## src/rtl/mips_fetch_pkg.sv

```systemverilog
// Shared types and helpers for the MIPS instruction-fetch stage.
package mips_fetch_pkg;

  localparam int INSTR_W = 32;
  localparam logic [INSTR_W-1:0] NOP_INSTR = 32'h0000_0000;

  typedef enum logic [1:0] {
    IDLE = 2'd0,
    REQ  = 2'd1,
    HOLD = 2'd2
  } fetch_state_e;

  // J/JAL target: keep the region bits of the current PC, splice in instr_index.
  function automatic logic [31:0] jump_addr(input logic [31:0] pc, input logic [25:0] idx);
    return (pc & 32'hF000_0000) | {4'b0000, idx, 2'b00};
  endfunction

endpackage

```

## src/rtl/next_pc_sel.sv

```systemverilog
// Combinational next-PC priority mux: jump > branch > sequential.
import mips_fetch_pkg::*;

module next_pc_sel (
  input  logic [31:0] pc_i,
  input  logic        branch_taken_i,
  input  logic [31:0] branch_target_i,
  input  logic        jump_i,
  input  logic [25:0] jump_target_i,
  output logic        redirect_o,
  output logic [31:0] seq_pc_o,
  output logic [31:0] next_pc_o
);

  assign seq_pc_o = pc_i + 32'd4;

  // Pick the highest-priority source; branch targets are forced word-aligned.
  always_comb begin
    redirect_o = jump_i | branch_taken_i;
    next_pc_o  = seq_pc_o;
    if (jump_i) begin
      next_pc_o = jump_addr(pc_i, jump_target_i);
    end else if (branch_taken_i) begin
      next_pc_o = branch_target_i & 32'hFFFF_FFFC;
    end
  end

endmodule

```

## src/rtl/fetch_pc_sequencer.sv

```systemverilog
// Instruction-fetch PC sequencer with imem req/ack handshake and a one-entry
// output slot. Optional macro FETCH_DELAY_SLOT_EN delivers the in-flight
// instruction at a redirect instead of squashing it.
import mips_fetch_pkg::*;

module fetch_pc_sequencer #(
  parameter logic [31:0] RESET_PC = 32'h0000_0000,
  parameter int          ADDR_W   = 32
) (
  input  logic               clk,
  input  logic               reset,
  input  logic               stall,
  input  logic               branch_taken,
  input  logic [ADDR_W-1:0]  branch_target,
  input  logic               jump,
  input  logic [25:0]        jump_target,
  output logic               imem_req,
  output logic [ADDR_W-1:0]  imem_addr,
  input  logic               imem_ack,
  input  logic [INSTR_W-1:0] imem_rdata,
  output logic               if_valid,
  output logic [INSTR_W-1:0] if_instr,
  output logic [ADDR_W-1:0]  if_pc_plus4
);

  fetch_state_e       state_q;
  logic               req_q;
  logic [ADDR_W-1:0]  addr_q;
  logic               valid_q;
  logic [INSTR_W-1:0] instr_q;
  logic [ADDR_W-1:0]  pcp4_q;
  logic               pend_q;
  logic [ADDR_W-1:0]  pend_tgt_q;

  logic               redirect;
  logic [ADDR_W-1:0]  seq_pc;
  logic [ADDR_W-1:0]  next_pc;

  next_pc_sel u_next_pc_sel (
    .pc_i            (addr_q),
    .branch_taken_i  (branch_taken),
    .branch_target_i (branch_target),
    .jump_i          (jump),
    .jump_target_i   (jump_target),
    .redirect_o      (redirect),
    .seq_pc_o        (seq_pc),
    .next_pc_o       (next_pc)
  );

  // Fetch FSM, fetch address, pending redirect and output slot.
  always_ff @(posedge clk) begin
    if (reset) begin
      state_q    <= IDLE;
      req_q      <= 1'b0;
      addr_q     <= RESET_PC;
      valid_q    <= 1'b0;
      instr_q    <= NOP_INSTR;
      pcp4_q     <= '0;
      pend_q     <= 1'b0;
      pend_tgt_q <= '0;
    end else begin
      case (state_q)
        IDLE: begin
          state_q <= REQ;
          req_q   <= 1'b1;
        end
        REQ: begin
          if (stall && valid_q) begin
            // Slot is full and frozen: withdraw the request (an ack here has
            // nowhere to go, so the same address is simply refetched later).
            state_q <= HOLD;
            req_q   <= 1'b0;
            if (redirect) begin
              pend_q     <= 1'b1;
              pend_tgt_q <= next_pc;
            end
          end else if (imem_ack) begin
`ifdef FETCH_DELAY_SLOT_EN
            valid_q <= 1'b1;
            instr_q <= imem_rdata;
            pcp4_q  <= seq_pc;
`else
            if (redirect || pend_q) begin
              valid_q <= 1'b0;
            end else begin
              valid_q <= 1'b1;
              instr_q <= imem_rdata;
              pcp4_q  <= seq_pc;
            end
`endif
            addr_q <= redirect ? next_pc : (pend_q ? pend_tgt_q : seq_pc);
            pend_q <= 1'b0;
          end else begin
            if (!stall) valid_q <= 1'b0;
            if (redirect) begin
              pend_q     <= 1'b1;
              pend_tgt_q <= next_pc;
            end
          end
        end
        HOLD: begin
          if (redirect) begin
            // Redirect flushes the stalled slot and overrides the stall.
            valid_q <= 1'b0;
            addr_q  <= next_pc;
            pend_q  <= 1'b0;
            state_q <= REQ;
            req_q   <= 1'b1;
          end else if (!stall) begin
            valid_q <= 1'b0;
            state_q <= REQ;
            req_q   <= 1'b1;
          end
        end
        default: begin
          state_q <= IDLE;
          req_q   <= 1'b0;
        end
      endcase
    end
  end

  assign imem_req    = req_q;
  assign imem_addr   = addr_q;
  assign if_valid    = valid_q;
  assign if_instr    = instr_q;
  assign if_pc_plus4 = pcp4_q;

endmodule

```

## config.mk

```make
export PLATFORM = asap7
export DESIGN_NAME = fetch_pc_sequencer
export DESIGN_NICKNAME = d
export VERILOG_FILES = /design/src/rtl/mips_fetch_pkg.sv /design/src/rtl/next_pc_sel.sv /design/src/rtl/fetch_pc_sequencer.sv
export SDC_FILE = /design/constraint.sdc
export NUM_CORES = 1
export LEC_CHECK = 0
export ABC_AREA = 1
export ABC_CLOCK_PERIOD_IN_PS = 240
export BUFFER_PORTS_ARGS = -buffer_cell BUFx4_ASAP7_75t_R
export CORE_MARGIN = 1.2
export CORE_UTILIZATION = 45
export CORNER = BC
export CTS_CLUSTER_DIAMETER = 8
export DETAILED_ROUTE_END_ITERATION = 16
export PLACE_DENSITY = 0.65
export SETUP_SLACK_MARGIN = 40.0
export SYNTH_ARGS = -nofsm -noshare
export SYNTH_HDL_FRONTEND = slang
export SYNTH_SLANG_ARGS = --single-unit
```

## constraint.sdc

```tcl
# times in ps, capacitances in fF
create_clock -name clk -period 240 [get_ports clk]
set_input_delay 12 -clock clk [delete_from_list [all_inputs] [get_ports clk]]
set_output_delay 12 -clock clk [all_outputs]
set_load 2 [all_outputs]
```

Word-level counts from Yosys, hierarchy flattened
Index checks and enable logic that the tools add are counted.
Word-level totals
  input port bits: 96
  register bits: 133
  memories kept: 0
  ROM bits: 0
  RAM bits: 0
  latch bits: 0
  logic and storage cells: 61
Cells by class
  reduce and logical (&&, ||, !) cells: 10
  multiplexer cells: 30
  bitwise gates (word level): 4
  add/sub/neg operators: 1
  $lt $le $gt $ge: 0
  multiply operators: 0
  div/mod/pow operators: 0
  equality and inequality tests: 8
  shifts and indexed selects: 0
Operator list (count)
  32-bit 2-to-1 mux: 10
  32-bit case mux with 2 select lines: 1
  32-bit by 3-bit adder with 32-bit output (second input constant): 1
  32-bit by 28-bit OR with 32-bit output: 1
  1-bit 2-to-1 mux: 12
  2-bit inequality test (second input constant): 4
  2-bit AND reduction: 4
  4-bit AND reduction: 2
  2-bit 2-to-1 mux: 3
  2-bit case mux with 3 select lines: 1
  1-bit case mux with 2 select lines: 2
  3-bit inequality test (second input constant): 1
  1-bit case mux with 3 select lines: 1
  2-bit by 1-bit == test with 1-bit output (second input constant): 1
  2-bit == test (second input constant): 1
  2-bit logical NOT: 1
  2-bit by 1-bit inequality test with 1-bit output (second input constant): 1
  1-bit NOT: 2
  2-bit nonzero test: 1
  1-bit logical AND: 1
  1-bit logical OR: 1
  1-bit OR: 1

Depth between registers and ports, before layout
Gate-level depths: netlist of run 1.
  depth after elaboration: 7
  depth in mapped cells: 12

Modules after synthesis
A second synthesis of run 1 with hierarchy kept.
Second synthesis, totals
  cell total of the unflattened synthesis: 1214
  area total of the unflattened synthesis: 146.019 um2
Modules (own cells, without submodules)
  fetch_pc_sequencer: seq. area each 38.491 um2, instances 1, cells each 917, area an instance 116.319 um2
  next_pc_sel: seq. area each 0.000 um2, instances 1, cells each 297, area an instance 29.699 um2

Worst setup path after synthesis of run 1
Ideal clock, no wire load.
  path kind: flip-flop to flip-flop
  start: reg addr_q[2] (netlist: imem_addr[2])
  end: reg pend_tgt_q[23]
  data arrival time: 200.6 ps
  path slack: 24.3 ps
  buffers on the path: 0
  data required time: 224.9 ps
  cell stages (with the launch flop): 12
  path through: DFFHQNx1 NOR2x2 NAND2x2 NOR2x2 NAND2x2 INVx3 NAND2x2 INVx3 NAND2x2 AOI21x1 OAI21x1 OA21x2
Between the ends
  word-level cells in the longest chain between the ends: 6
Ends and longest elaborated chain
  start: declaration: RTL line fetch_pc_sequencer.sv:28  | logic [ADDR_W-1:0] addr_q;
  start signal: assignment: RTL line fetch_pc_sequencer.sv:91  | addr_q <= redirect ? next_pc : (pend_q ? pend_tgt_q : seq_pc);
  start signal: assignment: RTL line fetch_pc_sequencer.sv:105  | addr_q <= next_pc;
  32-bit by 3-bit adder with 32-bit output *: RTL line next_pc_sel.sv:15  | assign seq_pc_o = pc_i + 32'd4;
  32-bit 2-to-1 mux *: RTL line next_pc_sel.sv:23  | end else if (branch_taken_i) begin
  32-bit 2-to-1 mux *: RTL line next_pc_sel.sv:21  | if (jump_i) begin
  32-bit 2-to-1 mux *: RTL line fetch_pc_sequencer.sv:73, fetch_pc_sequencer.sv:95
  32-bit 2-to-1 mux: RTL line fetch_pc_sequencer.sv:77  | end else if (imem_ack) begin
  32-bit 2-to-1 mux *: RTL line fetch_pc_sequencer.sv:68  | if (stall && valid_q) begin
  end signal: assignment: RTL line fetch_pc_sequencer.sv:75  | pend_tgt_q <= next_pc;
  end signal: assignment: RTL line fetch_pc_sequencer.sv:97  | pend_tgt_q <= next_pc;
  end: declaration: RTL line fetch_pc_sequencer.sv:33  | logic [ADDR_W-1:0] pend_tgt_q;
Every way passes the cells marked *; elsewhere a longest branch is shown, timed or not. The select of a mux whose other input is x is not followed.
A chain may end at the register's enable or synchronous reset.

Worst setup path in the final report of run 1
  start: reg addr_q[5] (netlist: imem_addr[5])
  end: reg addr_q[23] (netlist: imem_addr[23])
Between the ends
  word-level cells in the longest chain between the ends: 7
  elaborated cells on any way between the ends: 9
Ends and longest elaborated chain
  32-bit by 3-bit adder with 32-bit output *: RTL line next_pc_sel.sv:15
  32-bit 2-to-1 mux: RTL line next_pc_sel.sv:23
  32-bit 2-to-1 mux: RTL line next_pc_sel.sv:21
  32-bit 2-to-1 mux: RTL line fetch_pc_sequencer.sv:91
  32-bit 2-to-1 mux: RTL line fetch_pc_sequencer.sv:77
  32-bit 2-to-1 mux: RTL line fetch_pc_sequencer.sv:68
  32-bit case mux with 2 select lines *: RTL line fetch_pc_sequencer.sv:62  | case (state_q)
Marks and branches as above.

==> metrics.md, run 1 <==
| Metric | Value |
|---|---|
| Core area | `250 sq um` |
| Placed inst area | `137 sq um` |
| Fmax | `4550 MHz` |
| Routed via count | `10009` |
| Startpoint Class | `flip-flop` |
| Largest cells by area after synthesis | `DFFHQNx1, OA21x2, AOI21x1, NAND2x1, AO21x1` |
| Initial Util | `46.3%` |
| Global-route wire length before repair | `4810 um` |
| Crit. End Element | `flip-flop` |
| CTS Buf Count | `17` |
| Number of global-route vias before repair | `9053` |
| Sw frac | `29.3%` |
| TritonCTS clock tree | `done` |
| Die Y | `18.4 um` |
| Final setup margin | `20.2 ps` |
| Worst path required time | `292 ps` |
| Clock root buffer | `BUFx4` |
| Area Overhead vs Synth | `43.4%` |
| Min Tclk post-route | `220 ps` |
| Largest net degree at the start of global routing | `65` |
| Reg clk slew, reported paths | `11 ps` |
| Clock Latency Late Sink | `63 ps` |
| Mapped cell area | `116 sq um` |
| Most common cell on crit path | `NAND2x2` |
| Diode count | `0` |
| IO Pins | `194` |
| Critical-path maximum fanout | `6` |
| Critical path arrival | `272 ps` |
| Worst Max-Slew Pin Slew | `112 ps` |
| Pre-CTS WS | `14.3 ps` |
| Leading area contributor after synthesis | `DFFHQNx1` |
| GRT Overall Usage | `10.9%` |
| Slew HR | `65.0%` |
| Overall die area | `340 sq um` |
| Hold Vio Cnt, Final | `0` |
| Placed wire-length estimate | `2130 um` |
| Synth Register Bits | `132` |
| Yosys top cell area share | `33.2%` |
| RePlAce Congestion | `0.554` |
| Residual DRC | `0` |
| Drt wl/cell | `2.05 um` |
| Total length of routed wires | `3150 um` |
| Cells after Synth | `966` |
| Power Dens Cells | `17200 nW/um^2` |
| Final Cell Area | `166 sq um` |
| Layout cell share with drive strength beyond 1 | `56.2%` |
| Worst setup path class | `reg -> reg` |
| Peak VDD IR | `6.47 mV` |
| Vias per cell | `6.52` |
| Die X | `18.4 um` |
| Max Cap Viol | `0` |
| DRT iter0 DRCs | `114` |
| H-tree depth | `4` |
| Sequential-to-total area share from yosys stat | `33.2%` |
| Post-synth cell types | `32` |
| Total power | `2850 uW` |
| Synth Warn # | `1` |
| Final setup fails | `0` |
| FFs w/ async S/R, synth | `0%` |
| Row cnt | `58` |
| Syn_nets | `1062` |
| Worst clock skew | `4.92 ps` |
| IO Port Bufs | `191` |
| Overflow after GRT | `0` |
| Flop pwr share | `34.2%` |
| Max incr delay on CP | `49 ps` |
| Top-count cell post-synth | `OA21x2` |
| Leak | `0.115 uW` |
| First-pass iteration count of the detailed router | `4` |
| Status | `finished, final reports clean` |
| Slew Limit Fails | `0` |
| Commonest cells in the netlist | `OA21x2, DFFHQNx1, INVx1, AOI21x1, NAND2x1` |
| Final worst path period share | `91.6%` |
| Slowest CP cell | `DFFHQNx1` |
| Post-layout net count | `1503` |
| Logic pwr share | `31.1%` |
| Cell Chain, Critical Path | `NOR2x1, NAND2x2, NOR2x2, NAND2x2, INVx3, NAND2x2, INVx3, NAND2x2, AOI21x1, OAI21x1, NAND2x1, AOI21x1` |
| Internal power | `2020 uW` |
| Mapped Avg Cell Area | `0.120 sq um` |
| Sink Count | `132` |
| Worst hold path type | `in -> reg` |
| Clock Tree Buf Depth | `2` |
| Main synth FF type | `DFFHQNx1` |
| Setup_tns | `0 ps` |
| Psw | `836 uW` |
| RSZ-0062 raised after global routing | `yes` |
| Clock power share | `34.7%` |
| Antenna Nets Post-Route | `0` |
## registers in the layout, summed over array words and instances (netlist names)
signal	count
pend_tgt_q	32
if_valid	1
if_pc_plus4	32
if_instr	32
state_q	2
imem_addr	32
pend_q	1
## power by group through the flow
stage	combinational (uW)	clock, uW	sequential, uW
2_1_floorplan	503	0	1000
3_3_place_gp	689	0	1000
3_5_place_dp	692	0	1000
4_1_cts	826	998	976
5_1_grt	922	1030	980
6_report	887	990	977
## through the flow
| stage | hold slack [ps] | util [%] | cells |
|---|---|---|---|
| after global placement | 34.4 | 54.6 | 1239 |
| after CTS | 0.483 | 64.5 | 1505 |
| after global routing | 0.939 | 66.4 | 1536 |
| after floorplan | 17.0 | - | 966 |
| final | 2.11 | 66.4 | 1536 |
| after detailed placement | 34.6 | 54.6 | 1239 |
## routing by layer
| layer | up-vias | global-route usage, % | routed length, um |
|---|---|---|---|
| M1 | 4028 | - | - |
| M5 | 0 | 2.82 | 98 |
| M3 | 549 | 20.2 | 1440 |
| M7 | - | 0 | 0 |
| M6 | 0 | 0 | 0 |
| M2 | 5327 | 28.0 | 1330 |
| M4 | 105 | 2.47 | 280 |
## layout by cell type, fill, tap and decap left out, types with 2 or more instances in the layout
master / synthesis / routed
INVx1: 132 / 123
AND3x1: 2 / 2
INVx5: 0 / 3
DFFHQNx2: 0 / 10
OAI21x1: 39 / 39
BUFx12: 0 / 5
BUFx12f: 1 / 4
AOI221x1: 3 / 3
AOI22x1: 6 / 6
NOR2x2: 5 / 12
BUFx10: 0 / 18
BUFx2: 54 / 186
NAND3x1: 10 / 10
OR2x2: 2 / 2
OA211x2: 10 / 10
NAND2x2: 8 / 19
BUFx4f: 1 / 7
OAI22x1: 3 / 3
BUFx6f: 5 / 15
INVx3: 3 / 11
INVx2: 7 / 11
NAND2x1: 94 / 83
AND2x2: 20 / 20
XOR2x2: 19 / 19
AO21x1: 74 / 74
AOI21x1: 95 / 95
NOR2x1: 63 / 56
BUFx3: 4 / 82
OA21x2: 164 / 164
BUFx4: 0 / 192
AO32x1: 2 / 2
DFFHQNx1: 132 / 122
INVx4: 2 / 2
## logic make-up (layout without fill, tap and decap cells)
kind of cell	after synthesis	after routing	synth area share [%]
compound gates	399	399	36.8
xor+xnor	19	19	2.63
buf+inv	209	663	10.3
flops	132	132	33.2
simple gates	207	207	17.1
## final cells by class
cell class                 instances  area [sq um]
tap                              116          3.38
sequential                       132          38.6
clock inverter                     7         0.642
clock buffer                      25          5.16
multi-input combinational        625          66.6
timing repair buffer             487          45.0
inverter                         144          6.78
fill                            1335          84.1
## final timing paths
kind,from,end,slack (ps),cells past startpoint
hold / removal,branch_target[30],imem_addr[30]$_SDFFE_PP0P_,2,6
hold reg to reg,pend_tgt_q[0]$_SDFFE_PP0P_,pend_tgt_q[0]$_SDFFE_PP0P_,42,2
setup reg to reg,imem_addr[5]$_SDFFE_PP0P_,imem_addr[23]$_SDFFE_PP0P_,20,12
setup / recovery,imem_addr[5]$_SDFFE_PP0P_,imem_addr[23]$_SDFFE_PP0P_,20,12
## timing repair
| item | CTS | global route |
|---|---|---|
| hold endpoints to repair | 89 | 1 |
| endpoints found under the setup margin | 64 | 112 |
| gates resized for setup | 27 | 46 |
| pin swaps | 46 | 42 |
| setup buffers | 49 | 28 |
| hold buffers | 184 | 1 |
| cloned | 1 | 2 |
## worst max-delay path: cells and delay by family (launching register included)
kind | cells | cell delay [ps]
buffers and inverters | 2 | 17
AND/OR/NAND/NOR | 7 | 107
AO/OA/AOI/OAI | 3 | 33
flip-flops | 1 | 49
(Power assumes the default switching activity.)
==> inputs of run 2 (changes only) <==
- CORE_MARGIN: 1.2 -> 3
==> metrics.md, run 2 (same netlist as run 1, synthesis figures left out) <==
| Metric | Value |
|---|---|
| Max Cap Viol | `0` |
| Startpoint Class | `flip-flop` |
| Status | `finished, final reports clean` |
| Post-Place Cells | `1237` |
| Routed wl M3 | `1560 um` |
| Largest net degree at the start of global routing | `65` |
| Clock Latency Late Sink | `65 ps` |
| H-tree depth | `4` |
| Layout cell share with drive strength beyond 1 | `55.7%` |
| Worst path required time | `287 ps` |
| Overflow after GRT | `0` |
| Setup_tns | `0 ps` |
| Drt wl/cell | `2.34 um` |
| Commonest non-fill, non-tap cell in the layout | `BUFx4` |
| Slowest CP cell | `DFFHQNx2` |
| Hold Vio Cnt, Final | `0` |
| Crit. End Element | `flip-flop` |
| Total length of routed wires | `3590 um` |
| Final Non-Filler Cells | `1530` |
| Critical-path maximum fanout | `4` |
| WL M2 | `1410 um` |
| Worst clock skew | `6.63 ps` |
| RePlAce Congestion | `0.548` |
| Overall die area | `486 sq um` |
| TritonCTS clock tree | `done` |
| Fmax | `4640 MHz` |
| Hold depth | `6` |
| Cell Chain, Critical Path | `NOR2x2, NAND2x2, NOR2x2, NAND2x2, INVx3, NAND2x2, BUFx6f, AOI21x1, OAI21x1, OAI21x1, AOI21x1` |
| Routed via count | `10135` |
| Row cnt | `58` |
| R2r endpoint | `imem_addr[22]$_SDFFE_PP0P_` |
| FILL cells | `1312` |
| Diode count | `0` |
| Peak VDD IR | `6.82 mV` |
| Seq. cell area | `38.6 sq um` |
| Post-layout net count | `1497` |
| CTS Buf Count | `17` |
| Worst r2r src | `imem_addr[2]$_SDFFE_PP0P_` |
| Multi-input logic area | `66.7 sq um` |
| IO Pins | `194` |
| Hold slack | `2.04 ps` |
| IO Port Bufs | `191` |
| Worst Max-Slew Pin Slew | `101 ps` |
| Worst hold path type | `in -> reg` |
| Final setup fails | `0` |
| Placed wire-length estimate | `2540 um` |
| Leak | `0.115 uW` |
| GRT Overall Usage | `8.49%` |
| Vias per cell | `6.62` |
| M4 WL post-DR | `446 um` |
| Worst Reg2Reg Path Length in Cells | `11` |
| Initial Util | `46.3%` |
| RSZ-0062 raised after global routing | `yes` |
| Die Y | `22.0 um` |
| Most frequent cells in the layout | `BUFx4, BUFx2, OA21x2` |
| Sink Count | `132` |
| Number of global-route vias before repair | `9099` |
| Clock root buffer | `BUFx4` |
| Worst reg-to-reg setup slack | `24 ps` |
| Area Overhead vs Synth | `43.4%` |
| Worst setup path class | `reg -> reg` |
| Residual DRC | `0` |
| Reg clk slew, reported paths | `13 ps` |
| Hold path start | `branch_target[30]` |
| DRT iter0 DRCs | `115` |
| Critical path arrival | `263 ps` |
| Power Dens Cells | `17100 nW/um^2` |
| Most common cell on crit path | `NAND2x2` |
| Final worst path period share | `89.9%` |
| Die X | `22.0 um` |
| Hold path endpoint | `imem_addr[30]$_SDFFE_PP0P_` |
| Global-route wire length before repair | `5210 um` |
| Max incr delay on CP | `46 ps` |
| Core area | `250 sq um` |
| Slew HR | `68.4%` |
| Antenna Nets Post-Route | `0` |
| Clock Tree Buf Depth | `2` |
| Min Tclk post-route | `216 ps` |
| First-pass iteration count of the detailed router | `4` |
| Slew Limit Fails | `0` |
==> run 2: changes by cell type in the layout (fill, tap and decap cells not counted), sizes merged <==
cell     delta
CKINVDC     +1
BUF         -9
INV         +2
==> run 2: how the worst max path moves through the flow <==
stage	start	endpoint	cells after the start
after floorplan	imem_addr[2]$_SDFFE_PP0P_	pend_tgt_q[23]$_SDFFE_PP0P_	11
after global placement	imem_addr[14]$_SDFFE_PP0P_	imem_addr[23]$_SDFFE_PP0P_	12
after detailed placement	imem_addr[5]$_SDFFE_PP0P_	pend_tgt_q[22]$_SDFFE_PP0P_	10
after CTS	imem_addr[2]$_SDFFE_PP0P_	imem_addr[22]$_SDFFE_PP0P_	11
after global routing	imem_addr[11]$_SDFFE_PP0P_	imem_addr[22]$_SDFFE_PP0P_	11
final	imem_addr[2]$_SDFFE_PP0P_	imem_addr[22]$_SDFFE_PP0P_	11
==> run 2: report_power, final <==
part	leakage [uW]	total, uW	internal, uW	switching, uW
Sequential	0.0219	977	925	51.5
Clock	0.00555	1010	617	393
Combinational	0.0878	848	440	408
Total	0.115	2840	1980	852
==> run 2: stage by stage <==
step	utilization, %	cell area (sq um)	power, uW	worst slack, ps
after floorplan	-	116	1500	32.2
after global placement	54.5	136	1700	18.0
after detailed placement	54.5	136	1700	15.4
after CTS	64.4	161	2810	28.3
after global routing	66.4	166	2910	18.1
final	66.4	166	2840	24.3
==> run 2: final cells by class <==
class,count,area share [%]
sequential,132,23.2
clock inverter,10,0.702
multi-input combinational,625,40.2
clock buffer,22,2.97
inverter,144,4.03
timing repair buffer,481,26.9
tap,116,2.04
==> run 2: what timing repair did <==
item,in CTS,in global routing
pin swaps,55,60
hold buffers,181,4
hold endpoints to repair,97,4
gates resized for setup,33,44
setup buffers,48,19
gates cloned,0,9
setup endpoints to repair,95,104
==> run 2: metal layers <==
metal  track usage (%)  share of wire [%]
M7                   0                  0
M6                   0                  0
M5                2.53                4.6
M4                4.03                 12
M3                15.2                 44
M2                19.8                 39
==> run 2: critical path, delay by kind of cell (launching register included) <==
family	cells	cell delay (ps)
AND/OR/NAND/NOR	5	78
buffers and inverters	2	25
flip-flops	1	46
AO/OA/AOI/OAI	4	43
==> inputs of run 3 (changes only) <==
- ABC_AREA: 1 -> 0
- CELL_PAD_IN_SITES_DETAIL_PLACEMENT: not set -> 0
- CELL_PAD_IN_SITES_GLOBAL_PLACEMENT: not set -> 1
- CORE_UTILIZATION: 45 -> 43
- GPL_TIMING_DRIVEN: not set -> 0
- PLACE_DENSITY: 0.65 -> 0.79
==> metrics.md, run 3 <==
| Metric | Value |
|---|---|
| Max Cap Viol | `0` |
| Final setup margin | `-2.53 ps` |
| Startpoint Class | `flip-flop` |
| Post-synth cell types | `39` |
| Failing checks | `negative setup slack` |
| Slew HR | `77.3%` |
| Clock root buffer | `BUFx4` |
| Cell Chain, Critical Path | `BUFx6f, OR5x2, BUFx6f, OR4x1, OR3x1, XNOR2x1, OA21x2, AOI211x1` |
| Post-layout net count | `1370` |
| Global-route wire length before repair | `5610 um` |
| Placed wire-length estimate | `2950 um` |
| Internal power | `1910 uW` |
| Slowest CP cell | `OR5x2` |
| FFs w/ async S/R, synth | `0%` |
| Logic pwr share | `25.2%` |
| CTS Buf Count | `17` |
| Antenna Nets Post-Route | `0` |
| Hold Vio Cnt, Final | `0` |
| Flop pwr share | `35.8%` |
| Sink Count | `132` |
| Slew Limit Fails | `0` |
| Diode count | `0` |
| Overall die area | `473 sq um` |
| Synth Register Bits | `132` |
| FILL cells | `1342` |
| Total length of routed wires | `3920 um` |
| Worst reg-to-reg setup slack | `-3 ps` |
| Mapped Avg Cell Area | `0.126 sq um` |
| Critical-path maximum fanout | `5` |
| Reg clk slew, reported paths | `12 ps` |
| Die X | `21.7 um` |
| Drt wl/cell | `2.80 um` |
| Number of global-route vias before repair | `9109` |
| Largest net degree at the start of global routing | `17` |
| Placed inst area | `130 sq um` |
| Min Tclk post-route | `243 ps` |
| Psw | `723 uW` |
| Crit. End Element | `flip-flop` |
| Main synth FF type | `DFFHQNx1` |
| Worst Max-Slew Pin Slew | `72.7 ps` |
| IO Pins | `194` |
| RSZ-0062 raised after global routing | `yes` |
| Worst setup path class | `reg -> reg` |
| Sequential-to-total area share from yosys stat | `36.1%` |
| Final worst path period share | `101%` |
| Power Dens Cells | `17100 nW/um^2` |
| GRT Overall Usage | `9.65%` |
| Worst hold path type | `in -> reg` |
| IO Port Bufs | `191` |
| Layout cell share with drive strength beyond 1 | `57.1%` |
| RePlAce Congestion | `0.604` |
| Worst Reg2Reg Path Length in Cells | `8` |
| Most common cell on crit path | `BUFx6f` |
| Max incr delay on CP | `44 ps` |
| Synth Warn # | `1` |
| Syn_nets | `943` |
| Overflow after GRT | `0` |
| Largest cells by area after synthesis | `DFFHQNx1, OA211x2, AO21x1, INVx1, BUFx2` |
| Fmax | `4120 MHz` |
| Peak VDD IR | `6.85 mV` |
| Seq. cell area | `38.5 sq um` |
| Worst path required time | `291 ps` |
| Sw frac | `27.4%` |
| H-tree depth | `4` |
| Critical path arrival | `294 ps` |
| First-pass iteration count of the detailed router | `4` |
| Row cnt | `57` |
| Leak | `0.107 uW` |
| Yosys top cell area share | `36.1%` |
| Core area | `242 sq um` |
| Leading area contributor after synthesis | `DFFHQNx1` |
| Hold slack | `1.18 ps` |
| Status | `finished, violations left` |
| Most frequent cells in the layout | `BUFx2, BUFx4, DFFHQNx1` |
| Hold depth | `5` |
| Multi-input logic area | `58.1 sq um` |
| Vias per cell | `7.29` |
| Cells after Synth | `847` |
| Mapped cell area | `107 sq um` |
| Initial Util | `44.1%` |
| DRT iter0 DRCs | `191` |
| Top-count cell post-synth | `DFFHQNx1` |
| Final Util | `63.8%` |
| Clock Latency Late Sink | `64 ps` |
| Residual DRC | `0` |
| Clock power share | `39.0%` |
| Clock Tree Buf Depth | `2` |
| Routed via count | `10213` |
| Area Overhead vs Synth | `44.7%` |
| Commonest non-fill, non-tap cell in the layout | `BUFx2` |
| Die Y | `21.7 um` |
| Commonest cells in the netlist | `DFFHQNx1, INVx1, AO21x1, OA211x2, BUFx2` |
| Final Cell Area | `154 sq um` |
| Final setup fails | `5` |
| Worst clock skew | `4.82 ps` |
| TritonCTS clock tree | `done` |
-- run 3: changes by cell type in the layout (fill, tap and decap cells not counted), moves of 14 or more --
cell	change
OA21x2	-134
AOI21x1	-83
OA211x2	+82
NAND2x1	-51
BUFx2	+35
NOR2x1	-30
OAI21x1	-29
OR3x1	+28
BUFx3	-22
AO21x1	+19
XOR2x2	-19
AOI211x1	+16
OR4x1	+16
XNOR2x2	+14
-- run 3: worst paths after layout --
check / from / endpoint
max: imem_addr[2]$_SDFFE_PP0P_ / imem_addr[23]$_SDFFE_PP0P_
min: branch_target[15] / pend_tgt_q[15]$_SDFFE_PP0P_
min reg2reg: pend_tgt_q[18]$_SDFFE_PP0P_ / pend_tgt_q[18]$_SDFFE_PP0P_
max reg2reg: imem_addr[2]$_SDFFE_PP0P_ / imem_addr[23]$_SDFFE_PP0P_
-- run 3: worst max-delay path: cells and delay by family (launching register included) --
| family | cells | cell delay [ps] |
|---|---|---|
| XOR/XNOR | 1 | 23 |
| flip-flops | 1 | 37 |
| AO/OA/AOI/OAI | 2 | 30 |
| AND/OR/NAND/NOR | 3 | 105 |
| buffers and inverters | 2 | 33 |
-- run 3: layout make-up --
type,instances,area share (%)
Multi-Input combinational cell,519,37.6
Sequential cell,132,25.0
Timing Repair Buffer,408,23.7
Buffer,74,4.19
Inverter,122,3.50
Clock buffer,24,3.46
Tap cell,114,2.15
Clock inverter,8,0.416
-- run 3: through the flow --
step / std cells / TNS, ps / power [uW] / setup slack [ps]
2_1_floorplan: 847 / 0 / 1340 / 6.98
3_3_place_gp: 1152 / -123 / 1530 / -16.9
3_5_place_dp: 1152 / -117 / 1530 / -15.0
4_1_cts: 1384 / -20.5 / 2620 / -5.65
5_1_grt: 1401 / -28.2 / 2690 / -6.71
6_report: 1401 / -5.89 / 2640 / -2.53
-- run 3: cell families after synthesis --
family                    count (synthesis)  share of synthesized area, %
AOI/OAI and AO/OA                       315                          34.7
xor gates and xnor gates                 18                          2.76
buffers and inverters                   196                          10.3
DFF                                     132                          36.1
and+or+nand+nor                         186                          16.1
-- run 3: what timing repair did --
item                                   CTS  global route
gates resized for setup                 34            14
setup endpoints to repair              122           113
gates cloned                             2             0
pin swaps                               26            30
hold buffers                           167             2
endpoints found under the hold margin   83             2
setup buffers                           31            15
-- run 3: power groups by stage --
stage	clock (uW)	sequential [uW]	combinational [uW]
2_1_floorplan	0	964	372
3_3_place_gp	0	970	555
3_5_place_dp	0	970	555
4_1_cts	1030	943	647
5_1_grt	1060	945	691
6_report	1030	943	666
-- run 3: metal layers --
metal / track usage [%] / wire (um)
M2: 20.5 / 1370
M3: 17.8 / 1720
M4: 5.33 / 586
M5: 3.80 / 242
M6: 0 / 0
M7: 0 / 0
